`src/rtl/render_sequencer_if.sv`:
```
// Handshake bundle between the render sequencer and the ball renderer.
// Master = sequencer (drives phase levels); slave = renderer (returns done strobes).
interface render_sequencer_if;
    logic clearOld_pulse;
    logic drawNew_pulse;
    logic blackScreen_pulse;
    logic done_clearOld;
    logic done_drawNew;
    logic done_blackScreen;

    modport master (
        output clearOld_pulse, drawNew_pulse, blackScreen_pulse,
        input  done_clearOld, done_drawNew, done_blackScreen
    );

    modport slave (
        input  clearOld_pulse, drawNew_pulse, blackScreen_pulse,
        output done_clearOld, done_drawNew, done_blackScreen
    );
endinterface

```
`src/rtl/render_sequencer.sv`:
```
// Frame render sequencer: black -> settle -> idle -> clear -> draw; outputs are decoded from state, transitions land on the sampling edge.
// Stalls whole-sequencer on enable=0; optional phase watchdog under PONG_RENDER_TIMEOUT_EN.
module render_sequencer #(
    parameter int TIMEOUT_CYCLES = 'd4096,
    parameter int MISS_W         = 'd8
) (
    input  logic                 clk,
    input  logic                 resetn,
    input  logic                 enable,
    input  logic                 frameTick,
    input  logic                 lhs_scored,
    input  logic                 rhs_scored,
    render_sequencer_if.master   rnd,
    output logic                 move_enable,
    output logic                 frame_busy,
    output logic [MISS_W-1:0]    missed_frames,
    output logic                 timeout_err
);

    typedef enum logic [2:0] {
        S_BLACK  = 3'd0,
        S_SETTLE = 3'd1,
        S_IDLE   = 3'd2,
        S_CLEAR  = 3'd3,
        S_DRAW   = 3'd4
    } state_t;

    state_t              r_state;
    state_t              w_next;
    logic                r_pending;
    logic [MISS_W-1:0]   r_missed;
    logic                w_scored;
    logic                w_timeout;
    logic                w_in_phase;

    assign w_scored   = lhs_scored | rhs_scored;
    assign w_in_phase = (r_state == S_BLACK) || (r_state == S_CLEAR) || (r_state == S_DRAW);

`ifdef PONG_RENDER_TIMEOUT_EN
    localparam int WD_W = (TIMEOUT_CYCLES > 1) ? $clog2(TIMEOUT_CYCLES) : 1;

    logic [WD_W-1:0] r_wdog;
    logic            r_timeout_err;

    assign w_timeout   = w_in_phase && (r_wdog == WD_W'(TIMEOUT_CYCLES - 1));
    assign timeout_err = r_timeout_err;

    // Count restarts on any state change and on a timeout, including one in S_BLACK.
    always_ff @(posedge clk or negedge resetn) begin
        if (!resetn) begin
            r_wdog        <= '0;
            r_timeout_err <= 1'b0;
        end else if (enable) begin
            if (w_timeout || (w_next != r_state) || !w_in_phase)
                r_wdog <= '0;
            else
                r_wdog <= r_wdog + 1'b1;
            if (w_timeout)
                r_timeout_err <= 1'b1;
        end
    end
`else
    assign w_timeout   = 1'b0;
    assign timeout_err = 1'b0;
`endif

    always_ff @(posedge clk or negedge resetn) begin
        if (!resetn)
            r_state <= S_BLACK;
        else if (enable)
            r_state <= w_next;
    end

    always_comb begin
        w_next = r_state;
        case (r_state)
            S_BLACK:  if (rnd.done_blackScreen) w_next = S_SETTLE;
            S_SETTLE: if (!lhs_scored && !rhs_scored) w_next = S_IDLE;
            S_IDLE: begin
                // A pending score pre-empts a same-cycle frameTick, which is simply dropped.
                if (r_pending)      w_next = S_BLACK;
                else if (frameTick) w_next = S_CLEAR;
            end
            S_CLEAR:  if (rnd.done_clearOld) w_next = S_DRAW;
            S_DRAW:   if (rnd.done_drawNew) w_next = r_pending ? S_BLACK : S_IDLE;
            default:  w_next = S_BLACK;
        endcase
        if (w_timeout)
            w_next = S_BLACK;
    end

    always_comb begin
        rnd.blackScreen_pulse = 1'b0;
        rnd.clearOld_pulse    = 1'b0;
        rnd.drawNew_pulse     = 1'b0;
        move_enable           = 1'b0;
        frame_busy            = (r_state != S_IDLE);
        case (r_state)
            S_BLACK: rnd.blackScreen_pulse = 1'b1;
            S_CLEAR: rnd.clearOld_pulse    = 1'b1;
            S_DRAW:  rnd.drawNew_pulse     = 1'b1;
            S_IDLE:  move_enable           = 1'b1;
            default: ;
        endcase
    end

    always_ff @(posedge clk or negedge resetn) begin
        if (!resetn) begin
            r_pending <= 1'b0;
        end else if (enable) begin
            if ((w_next == S_BLACK) && (r_state != S_BLACK))
                r_pending <= 1'b0;
            else if (w_scored && ((r_state == S_IDLE) || (r_state == S_CLEAR) || (r_state == S_DRAW)))
                r_pending <= 1'b1;
        end
    end

    always_ff @(posedge clk or negedge resetn) begin
        if (!resetn)
            r_missed <= '0;
        else if (enable && frameTick && (r_state != S_IDLE) && (r_missed != {MISS_W{1'b1}}))
            r_missed <= r_missed + 1'b1;
    end

    assign missed_frames = r_missed;

endmodule

```
`src/flat_wrapper.sv`:
```
// flat-port wrapper written by rule: the top's interface ports become plain ports
module render_sequencer_flat 
#(
    parameter int TIMEOUT_CYCLES = 'd4096,
    parameter int MISS_W         = 'd8
)
  (clk, resetn, enable, frameTick, lhs_scored, rhs_scored, move_enable, frame_busy, missed_frames, timeout_err, rnd_clearOld_pulse, rnd_drawNew_pulse, rnd_blackScreen_pulse, rnd_done_clearOld, rnd_done_drawNew, rnd_done_blackScreen);
  render_sequencer_if rnd_i ();
  input  logic clk;
  input  logic resetn;
  input  logic enable;
  input  logic frameTick;
  input  logic lhs_scored;
  input  logic rhs_scored;
  output logic move_enable;
  output logic frame_busy;
  output logic [MISS_W-1:0] missed_frames;
  output logic timeout_err;
  output wire logic [$bits(rnd_i.clearOld_pulse)-1:0] rnd_clearOld_pulse;
  output wire logic [$bits(rnd_i.drawNew_pulse)-1:0] rnd_drawNew_pulse;
  output wire logic [$bits(rnd_i.blackScreen_pulse)-1:0] rnd_blackScreen_pulse;
  input wire logic [$bits(rnd_i.done_clearOld)-1:0] rnd_done_clearOld;
  input wire logic [$bits(rnd_i.done_drawNew)-1:0] rnd_done_drawNew;
  input wire logic [$bits(rnd_i.done_blackScreen)-1:0] rnd_done_blackScreen;
  assign rnd_clearOld_pulse = rnd_i.clearOld_pulse;
  assign rnd_drawNew_pulse = rnd_i.drawNew_pulse;
  assign rnd_blackScreen_pulse = rnd_i.blackScreen_pulse;
  assign rnd_i.done_clearOld = rnd_done_clearOld;
  assign rnd_i.done_drawNew = rnd_done_drawNew;
  assign rnd_i.done_blackScreen = rnd_done_blackScreen;
  render_sequencer #(.TIMEOUT_CYCLES(TIMEOUT_CYCLES), .MISS_W(MISS_W)) u_core (.clk(clk), .resetn(resetn), .enable(enable), .frameTick(frameTick), .lhs_scored(lhs_scored), .rhs_scored(rhs_scored), .rnd(rnd_i), .move_enable(move_enable), .frame_busy(frame_busy), .missed_frames(missed_frames), .timeout_err(timeout_err));
endmodule
```
`config.mk`:
```
export PLATFORM = asap7
export DESIGN_NAME = render_sequencer_flat
export DESIGN_NICKNAME = d
export VERILOG_FILES = /design/src/rtl/render_sequencer_if.sv /design/src/rtl/render_sequencer.sv /design/src/flat_wrapper.sv
export SDC_FILE = /design/constraint.sdc
export NUM_CORES = 1
export LEC_CHECK = 0
export BUFFER_PORTS_ARGS = -buffer_cell BUFx2_ASAP7_75t_R
export CORE_UTILIZATION = 45
export CORNER = TC
export CTS_CLUSTER_DIAMETER = 8
export DETAILED_ROUTE_END_ITERATION = 10
export GPL_ROUTABILITY_DRIVEN = 0
export PLACE_DENSITY = 0.69
export SYNTH_ARGS = -nofsm -noshare
export SYNTH_HDL_FRONTEND = slang
export SYNTH_SLANG_ARGS = --single-unit
```
`constraint.sdc`:
```
# times in ps, capacitances in fF
create_clock -name clk -period 361 [get_ports clk]
set_input_delay 18.05 -clock clk [delete_from_list [all_inputs] [get_ports clk]]
set_output_delay 18.05 -clock clk [all_outputs]
set_load 0.5 [all_outputs]
```
==> results.md, run 1 <==
- Status: finished clean
- Post-cts resize count: 0
- Critical path origin: u_core.r_state[1]
- Critical Path Max Stage Delay: a little over 100 ps
- Worst-Margin Slew: 102 ps
- Xor-xnor portion of the synthesized cell area: 8.51%
- CP max stage cell: DFFASRHQNx1
- Asr flop ratio synth: between 90% and 100%
- Cell breakdown of the critical path: INVx1, AND3x1, INVx1, BUFx2
- Simple-gate portion of the synthesized area: 21.9%
- Peak VDD IR: 0.00478 V
- Compound-Gate Fraction of Synth Area: 20.0%
- Vias in the first global route: 846
- RSZ-0062 raised after global routing: no
- Setup Skew: 3.56 ps
- CP Capture Type: output port
- Via density: 5.44
- Routed WL: 210 um
- Cell taking the most area after synthesis: DFFASRHQNx1
- Crit path max-delay family: flip-flops
- Routed length on M3: approximately 95 um
- Port bufs: 21
- Number of nets in the layout: 129
- Post-synthesis adder-cell area fraction: 0%
- Slew headroom: 68.1%
- Final Hold Viols: 0
- Main combinational cell family by area after synthesis: simple AND/OR/NAND/NOR gates
- Global-route wire length before repair: around 360 um
- Seq cells post-synth: 12
- DR vias: ~840
- ANT cells: 0
- Register area: 4.55 sq um
- WP depth: 4
- Leak: 9.42 nW
- Setup TNS: 0 ps
- Die Wd: 7.09 um
- CORE AREA: ~24 sq um
- Area growth, synth to finish: 26.4%
- Power Total: around 0.21 mW
- Worst Reg-to-Reg Cells: 4
- CTS clk-pin slew, worst paths: 24 ps
- Footprint of the multi-input gates: just under 6 sq um
- CTS root buffer: BUFx2
- Critical Path RT: 343 ps
- Routed wire length per instance: 1.35 um
- Commonest cells after routing, fill and taps aside: 26 x BUFx2, 14 x INVx1, 12 x DFFASRHQNx1, 12 x TIEHIx1, 9 x AND2x2
- Worst setup path end: frame_busy
- M4 routed WL: roughly 17 um
- Critical path's most frequent cell: INVx1
- CTS sink count: 12
- Die height: 7.09 um
- Worst reg-to-reg setup slack: about 120 ps
- Fmax: roughly 3700 MHz
- Top FF cell, synth: DFFASRHQNx1
- Routed Antenna Nets: 0
- Num rows: 18
- GRT Total Usage: between 5 and 6%
- M2 WL: 84 um
- Register area share after synthesis: 39.0%
- Synthesis Warnings: 1
- Detailed Place HPWL: between 150 and 200 um
- Power per cell area: 14100 nW/um^2
- Startpoint class of the critical path: flop
- DRC violations left: 0
- Worst-skew pair later-pin latency: between 40 and 50 ps
- Most common cell after layout, fill and taps aside: BUFx2
- CTS Buffer Depth: 2
- Cells after Synth: 86
- CP Max Fanout: 11
- Min-Delay Path Class: in2reg
- Synth top area share: 39.0%
- Largest net degree at the start of global routing: 13
- GRT overflow: 0
- Num CTS Buffers: 3
- Pre-antenna DRT Iters: 2
- Reg2reg start: u_core.r_state[1]
- Post-layout min period: 270 ps
- H-tree depth: 1
- Reg-to-reg critical path endpoint: u_core.r_pending
- Category of the most critical setup path: reg2out
- Period Utilization, post-route: 74.8%
- CP bufs+invs: 3
- Die area: 50.2 sq um
- Largest cells by area after synthesis: DFFASRHQNx1 39%, AND2x2 6.8%, INVx1 5.3%, OAI21x1 5.0%, XNOR2x2 4.1%
- Ports: 23
- Initial Util: between 40% and 50%
- FILL cells: 135
- Final Max Tran Viols: 0
- Count of cell types in the netlist: 28
- Mapped Area: around 12 sq um
- Max_cap viols: 0
- TritonCTS clock tree: done
- CP Data Arrival Time: between 200 and 300 ps
- Final setup violation count: 0
- Iter 0 DRT Violations: 23
- Avg Inst Size Synth: 0.135 sq um
- Share of cells above drive strength 1: 37.0%
sequential cells by signal (all words and copies together) (netlist names):
register	count
u_core.r_state	3
u_core.missed_frames	8
u_core.r_pending	1
worst register-to-register path, stage delays in order (launching register included):
cell	delay [ps]
DFFASRHQNx1	101
INVx1	38
AO32x1	34
AOI221x1	28
AOI22x1	24
cell usage after synthesis (all sizes together), types with 3 or more instances:
master and count:
INV 14, BUF 5, DFFASRHQN 12, AND2 9, XNOR2 5, AND3 5, OR4 3, OAI21 5
NOR2 5, AO21 3
layer usage:
metal	vias to the layer above	global-route usage [%]	share of wire [%]
M1	335	-	-
M7	-	0	0
M2	440	12.7	40
M6	0	0	0
M3	51	10.2	45
M4	17	2.17	8.1
M5	0	2.30	6.2
through the flow:
| stage | setup WS, ps | utilization (%) | instances | hold slack [ps] | area, sq um |
|---|---|---|---|---|---|
| floorplan | 134 | - | 97 | -3.11 | 12.1 |
| global placement | 120 | 58.1 | 149 | 23.3 | 14.2 |
| detailed placement | 117 | 58.1 | 149 | 23.9 | 14.2 |
| CTS | 90.2 | 60.3 | 155 | 0.564 | 14.7 |
| global route | 78.2 | 60.3 | 155 | 0.0181 | 14.7 |
| finish | 91.0 | 60.3 | 155 | 1.41 | 14.7 |
cell type report:
class                      count  area share [%]
clock buffer                   4            2.67
inverter                      14            4.16
multi-input combinational     53            39.9
sequential                    12            30.9
tap                           36            7.13
tie                           13            3.86
timing repair buffer          23            11.4
cells by family (layout without fill, tap and decap cells):
family,after synthesis,count (layout)
and+or+nand+nor,28,28
AOI/OAI and AO/OA,19,19
buffers and inverters,19,41
DFF,12,12
xor gates and xnor gates,6,6
other,2,13
report_power, final:
group          leakage, nW  internal, mW  switching, mW
Combinational         6.86        0.0538         0.0410
Sequential            2.12        0.0593         0.0227
Clock                0.443        0.0177         0.0133
how the worst min path moves through the flow:
stage	from	endpoint	cells after the start
floorplan	resetn	u_core.missed_frames[0]	0
global placement	resetn	u_core.missed_frames[3]	1
detailed placement	resetn	u_core.missed_frames[3]	1
CTS	rnd_done_clearOld	u_core.r_state[2]	2
global route	rnd_done_clearOld	u_core.r_state[2]	2
finish	rnd_done_clearOld	u_core.r_state[2]	2
timing repair:
action | in CTS | in global routing
setup buffers | 0 | 0
hold buffers | 2 | 0
setup endpoints to repair | 0 | 0
hold endpoints to repair | 12 | 0
(Power assumes the default switching activity.)
==> run 2: changes to the inputs <==
--- a/config.mk
+++ b/config.mk
@@ -5,13 +5,14 @@
 export SDC_FILE = /design/constraint.sdc
 export NUM_CORES = 1
 export LEC_CHECK = 0
+export ABC_AREA = 1
 export BUFFER_PORTS_ARGS = -buffer_cell BUFx2_ASAP7_75t_R
 export CORE_UTILIZATION = 45
 export CORNER = TC
 export CTS_CLUSTER_DIAMETER = 8
 export DETAILED_ROUTE_END_ITERATION = 10
 export GPL_ROUTABILITY_DRIVEN = 0
-export PLACE_DENSITY = 0.69
+export PLACE_DENSITY = 0.71
 export SYNTH_ARGS = -nofsm -noshare
 export SYNTH_HDL_FRONTEND = slang
 export SYNTH_SLANG_ARGS = --single-unit
==> constraint.sdc (replaced) <==
# times in ps, capacitances in fF
create_clock -name clk -period 220 [get_ports clk]
set_input_delay 11 -clock clk [delete_from_list [all_inputs] [get_ports clk]]
set_output_delay 11 -clock clk [all_outputs]
set_load 0.5 [all_outputs]
==> run 2 against run 1 <==
  * The flow now finishes with violations (setup timing)
  * Flip-flop and latch count did not move
  * Sequential share of layout area fell by 6.2 points
  * Via count rose by 15%
  * Cell count rose by 21%
  * Sequential power rose by 33%
  * Clock power rose by 68%
  * Clock skew fell by 0.97 ps
  * Wire length rose by 13%
  * Hold slack improved by 9.9 ps
  * Combinational power rose to 2.6 times the previous value
==> results.md, run 2 <==
- Status: complete, but fails checks
- Failing checks: setup timing
- Asr flop ratio synth: 100% (unchanged)
- CORE AREA: 27.4 sq um (+12%)
- H-tree depth: 1 (unchanged)
- Reg power frac: 26.7% (-13 points)
- Global-route wire length before repair: 408 um (+15%)
- Mapped Area: 13.0 sq um (+12%)
- Final setup violation count: 5 (+5)
- Avg Inst Size Synth: 0.134 sq um (-1.0%)
- Most crowded layer after global routing: M2
- Vias in the first global route: 980 (+16%)
- Die Wd: 7.38 um (+4.1%)
- Peak VDD IR: 0.0115 V (+140%)
- Cells after Synth: 97 (+13%)
- Ports: 23 (unchanged)
- M4 usage: 2.23% (+0.064 points)
- Top-count cell post-synth: INVx1
- Post-Route Utilization: 67.1% (+6.8 points)
- Worst-skew pair later-pin latency: 42 ps (about the same)
- Min Hold Slack: 11.3 ps (+9.94 ps)
- GRT overflow: 0 (unchanged)
- Final Hold Viols: 0 (unchanged)
- Initial Util: 47.4% (-0.31 points)
- Top FF cell, synth: DFFASRHQNx1
- # placed instances: 178 (+19%)
- Cell taking the most area after synthesis: DFFASRHQNx1
- Largest cells by area after synthesis: DFFASRHQNx1 35%, NAND2x1 9.4%, NOR2x1 7.4%, XOR2x2 6.2%, INVx1 5.0%
- Psw: 0.173 mW (+120%)
- Period Utilization, post-route: 102%
- Final Max Tran Viols: 0 (unchanged)
- DRC violations left: 0 (unchanged)
- Die height: 7.38 um (+4.1%)
- Sw Share: 42.2% (+5.2 points)
- CTS root buffer: BUFx2
- Count of cell types in the netlist: 26 (-7.1%)
- Final worst setup slack: -4.03 ps (-95.1 ps)
- Slew headroom: 81.1% (+13 points)
- Setup Skew: 2.59 ps (-0.972 ps)
- Global Route M3 Usage: 11.4% (+1.2 points)
- DR vias: 971 (+15%)
- TritonCTS clock tree: done
- Number of nets in the layout: 160 (+24%)
- CTS Buffer Depth: 2 (unchanged)
- Register area share after synthesis: 35.0% (-4.1 points)
- Routed WL: 237 um (+13%)
- M4 routed WL: 20 um (+18%)
- Critical Path RT: 247 ps (-96 ps)
- M2 WL: 88 um (+4.8%)
- Startpoint class of the critical path: flop
- Commonest cells after routing, fill and taps aside: 28 x BUFx2, 14 x INVx1, 14 x BUFx3
- GRT Total Usage: 6.01% (+0.46 points)
- Most common cell after layout, fill and taps aside: BUFx2
- Via density: 5.16 (-5.0%)
- Min-Delay Path Class: in2reg
- Number of cells in the finished layout apart from fillers: 188 (+21%)
- Pre-antenna DRT Iters: 3 (+1)
- Routed length on M3: 116 um (+22%)
- Post-layout min period: 224 ps
- CTS sink count: 12 (unchanged)
- Post-synth top cells: 15 x INVx1, 14 x NAND2x1, 12 x DFFASRHQNx1
- Routed Antenna Nets: 0 (unchanged)
- Synth top area share: 35.0% (-4.1 points)
- Synthesis Warnings: 1 (unchanged)
- Iter 0 DRT Violations: 19 (-17%)
- Int Pwr: 0.237 mW (+81%)
- Port bufs: 21 (unchanged)
- Max_cap viols: 0 (unchanged)
- Category of the most critical setup path: reg2reg
- Combinational Power Share: 60.5% (+15 points)
- M2 Usage GRT: 13.5% (+0.80 points)
- Detailed Place HPWL: 197 um (+15%)
- Leak: 13.3 nW (+42%)
- Max reg flops: 8 (unchanged)
- Largest net degree at the start of global routing: 13 (unchanged)
- CP Max Fanout: 5 (-6)
- RSZ-0062 raised after global routing: yes
- ANT cells: 0 (unchanged)
- Num rows: 19 (+1)
- Clock power share: 12.7% (-2.2 points)
- Routed wire length per instance: 1.26 um (-7.0%)
- CP Capture Type: flop
- Num CTS Buffers: 3 (unchanged)
- Fmax: 4460 MHz
- CP Data Arrival Time: 251 ps (about the same)
- Share of cells above drive strength 1: 45.3% (+8.4 points)
- Area growth, synth to finish: 41.6%
- Power per cell area: 22200 nW/um^2 (+58%)
- Power Total: 0.409 mW (+97%)
- Die area: 54.4 sq um (+8.3%)
- Worst-Margin Slew: 60.4 ps (-41.8 ps)
- Setup TNS: -11.6 ps (-11.6 ps)
- CTS clk-pin slew, worst paths: 25 ps (about the same)
- Seq cells post-synth: 12 (unchanged)
==> run 2: path summary, 6_finish.rpt <==
kind                                               from                       to  slack (ps)  depth (start not counted)
worst max-delay path            u_core.missed_frames[2]  u_core.missed_frames[3]          -4                          6
worst min-delay path               rnd_done_blackScreen        u_core.r_state[0]          11                          5
worst max register to register  u_core.missed_frames[2]  u_core.missed_frames[3]          -4                          6
worst min register to register  u_core.missed_frames[7]  u_core.missed_frames[7]          61                          1
max in group asynchronous                        resetn        u_core.r_state[0]         189                          4
min in group asynchronous                        resetn  u_core.missed_frames[3]          12                          4
==> run 2: critical path, cell delays in order, from the launching register on <==
cell and delay [ps]:
DFFASRHQNx1 67, NOR3x1 25, NAND3x1 27, NOR2x2 20, AOI21x1 36, NAND2x1 18
NAND2x1 14
==> run 2: through the flow <==
step / setup slack (ps) / area [sq um]
floorplan: -26.2 / 13.5
global placement: -0.446 / 17.0
detailed placement: -5.44 / 17.0
CTS: -4.09 / 18.3
global route: -12.5 / 18.4
finish: -4.03 / 18.4
==> run 2: cell families (layout without fill, tap and decap cells) <==
family / after synthesis / in the layout / share of synthesized area, %
simple gates: 38 / 38 / 32.4
buf+inv: 22 / 64 / 9.64
compound gates: 17 / 17 / 14.8
flops: 12 / 12 / 35.0
xor+xnor: 6 / 6 / 7.51
other cells: 2 / 13 / 0.673
==> run 2: area by class of cell <==
type	count	area, sq um
tap	38	1.11
timing repair buffer	40	3.19
inverter	20	1.05
sequential	12	4.55
multi-input combinational	61	7.55
fill	157	9.01
tie	13	0.569
clock buffer	4	0.394
==> run 2: per-layer routing <==
layer  share of wire (%)  vias up
M1                     -      383
M2                    37      522
M3                    49       47
M4                   8.4       19
M5                   5.1        0
M6                     0        0
M7                     0        -
==> run 2: power by group through the flow <==
stage / registers [mW] / clock network, mW / logic [mW]
floorplan: 0.116 / 0 / 0.153
global placement: 0.110 / 0 / 0.226
detailed placement: 0.111 / 0 / 0.228
CTS: 0.109 / 0.0532 / 0.243
global route: 0.111 / 0.0560 / 0.259
finish: 0.109 / 0.0522 / 0.248
==> run 2: repair_timing <==
action | CTS | global route
endpoints found under the hold margin | 14 | 0
pin swaps | 0 | 5
setup buffers | 1 | 0
hold buffers | 5 | 0
gates resized for setup | 3 | 4
endpoints found under the setup margin | 9 | 13
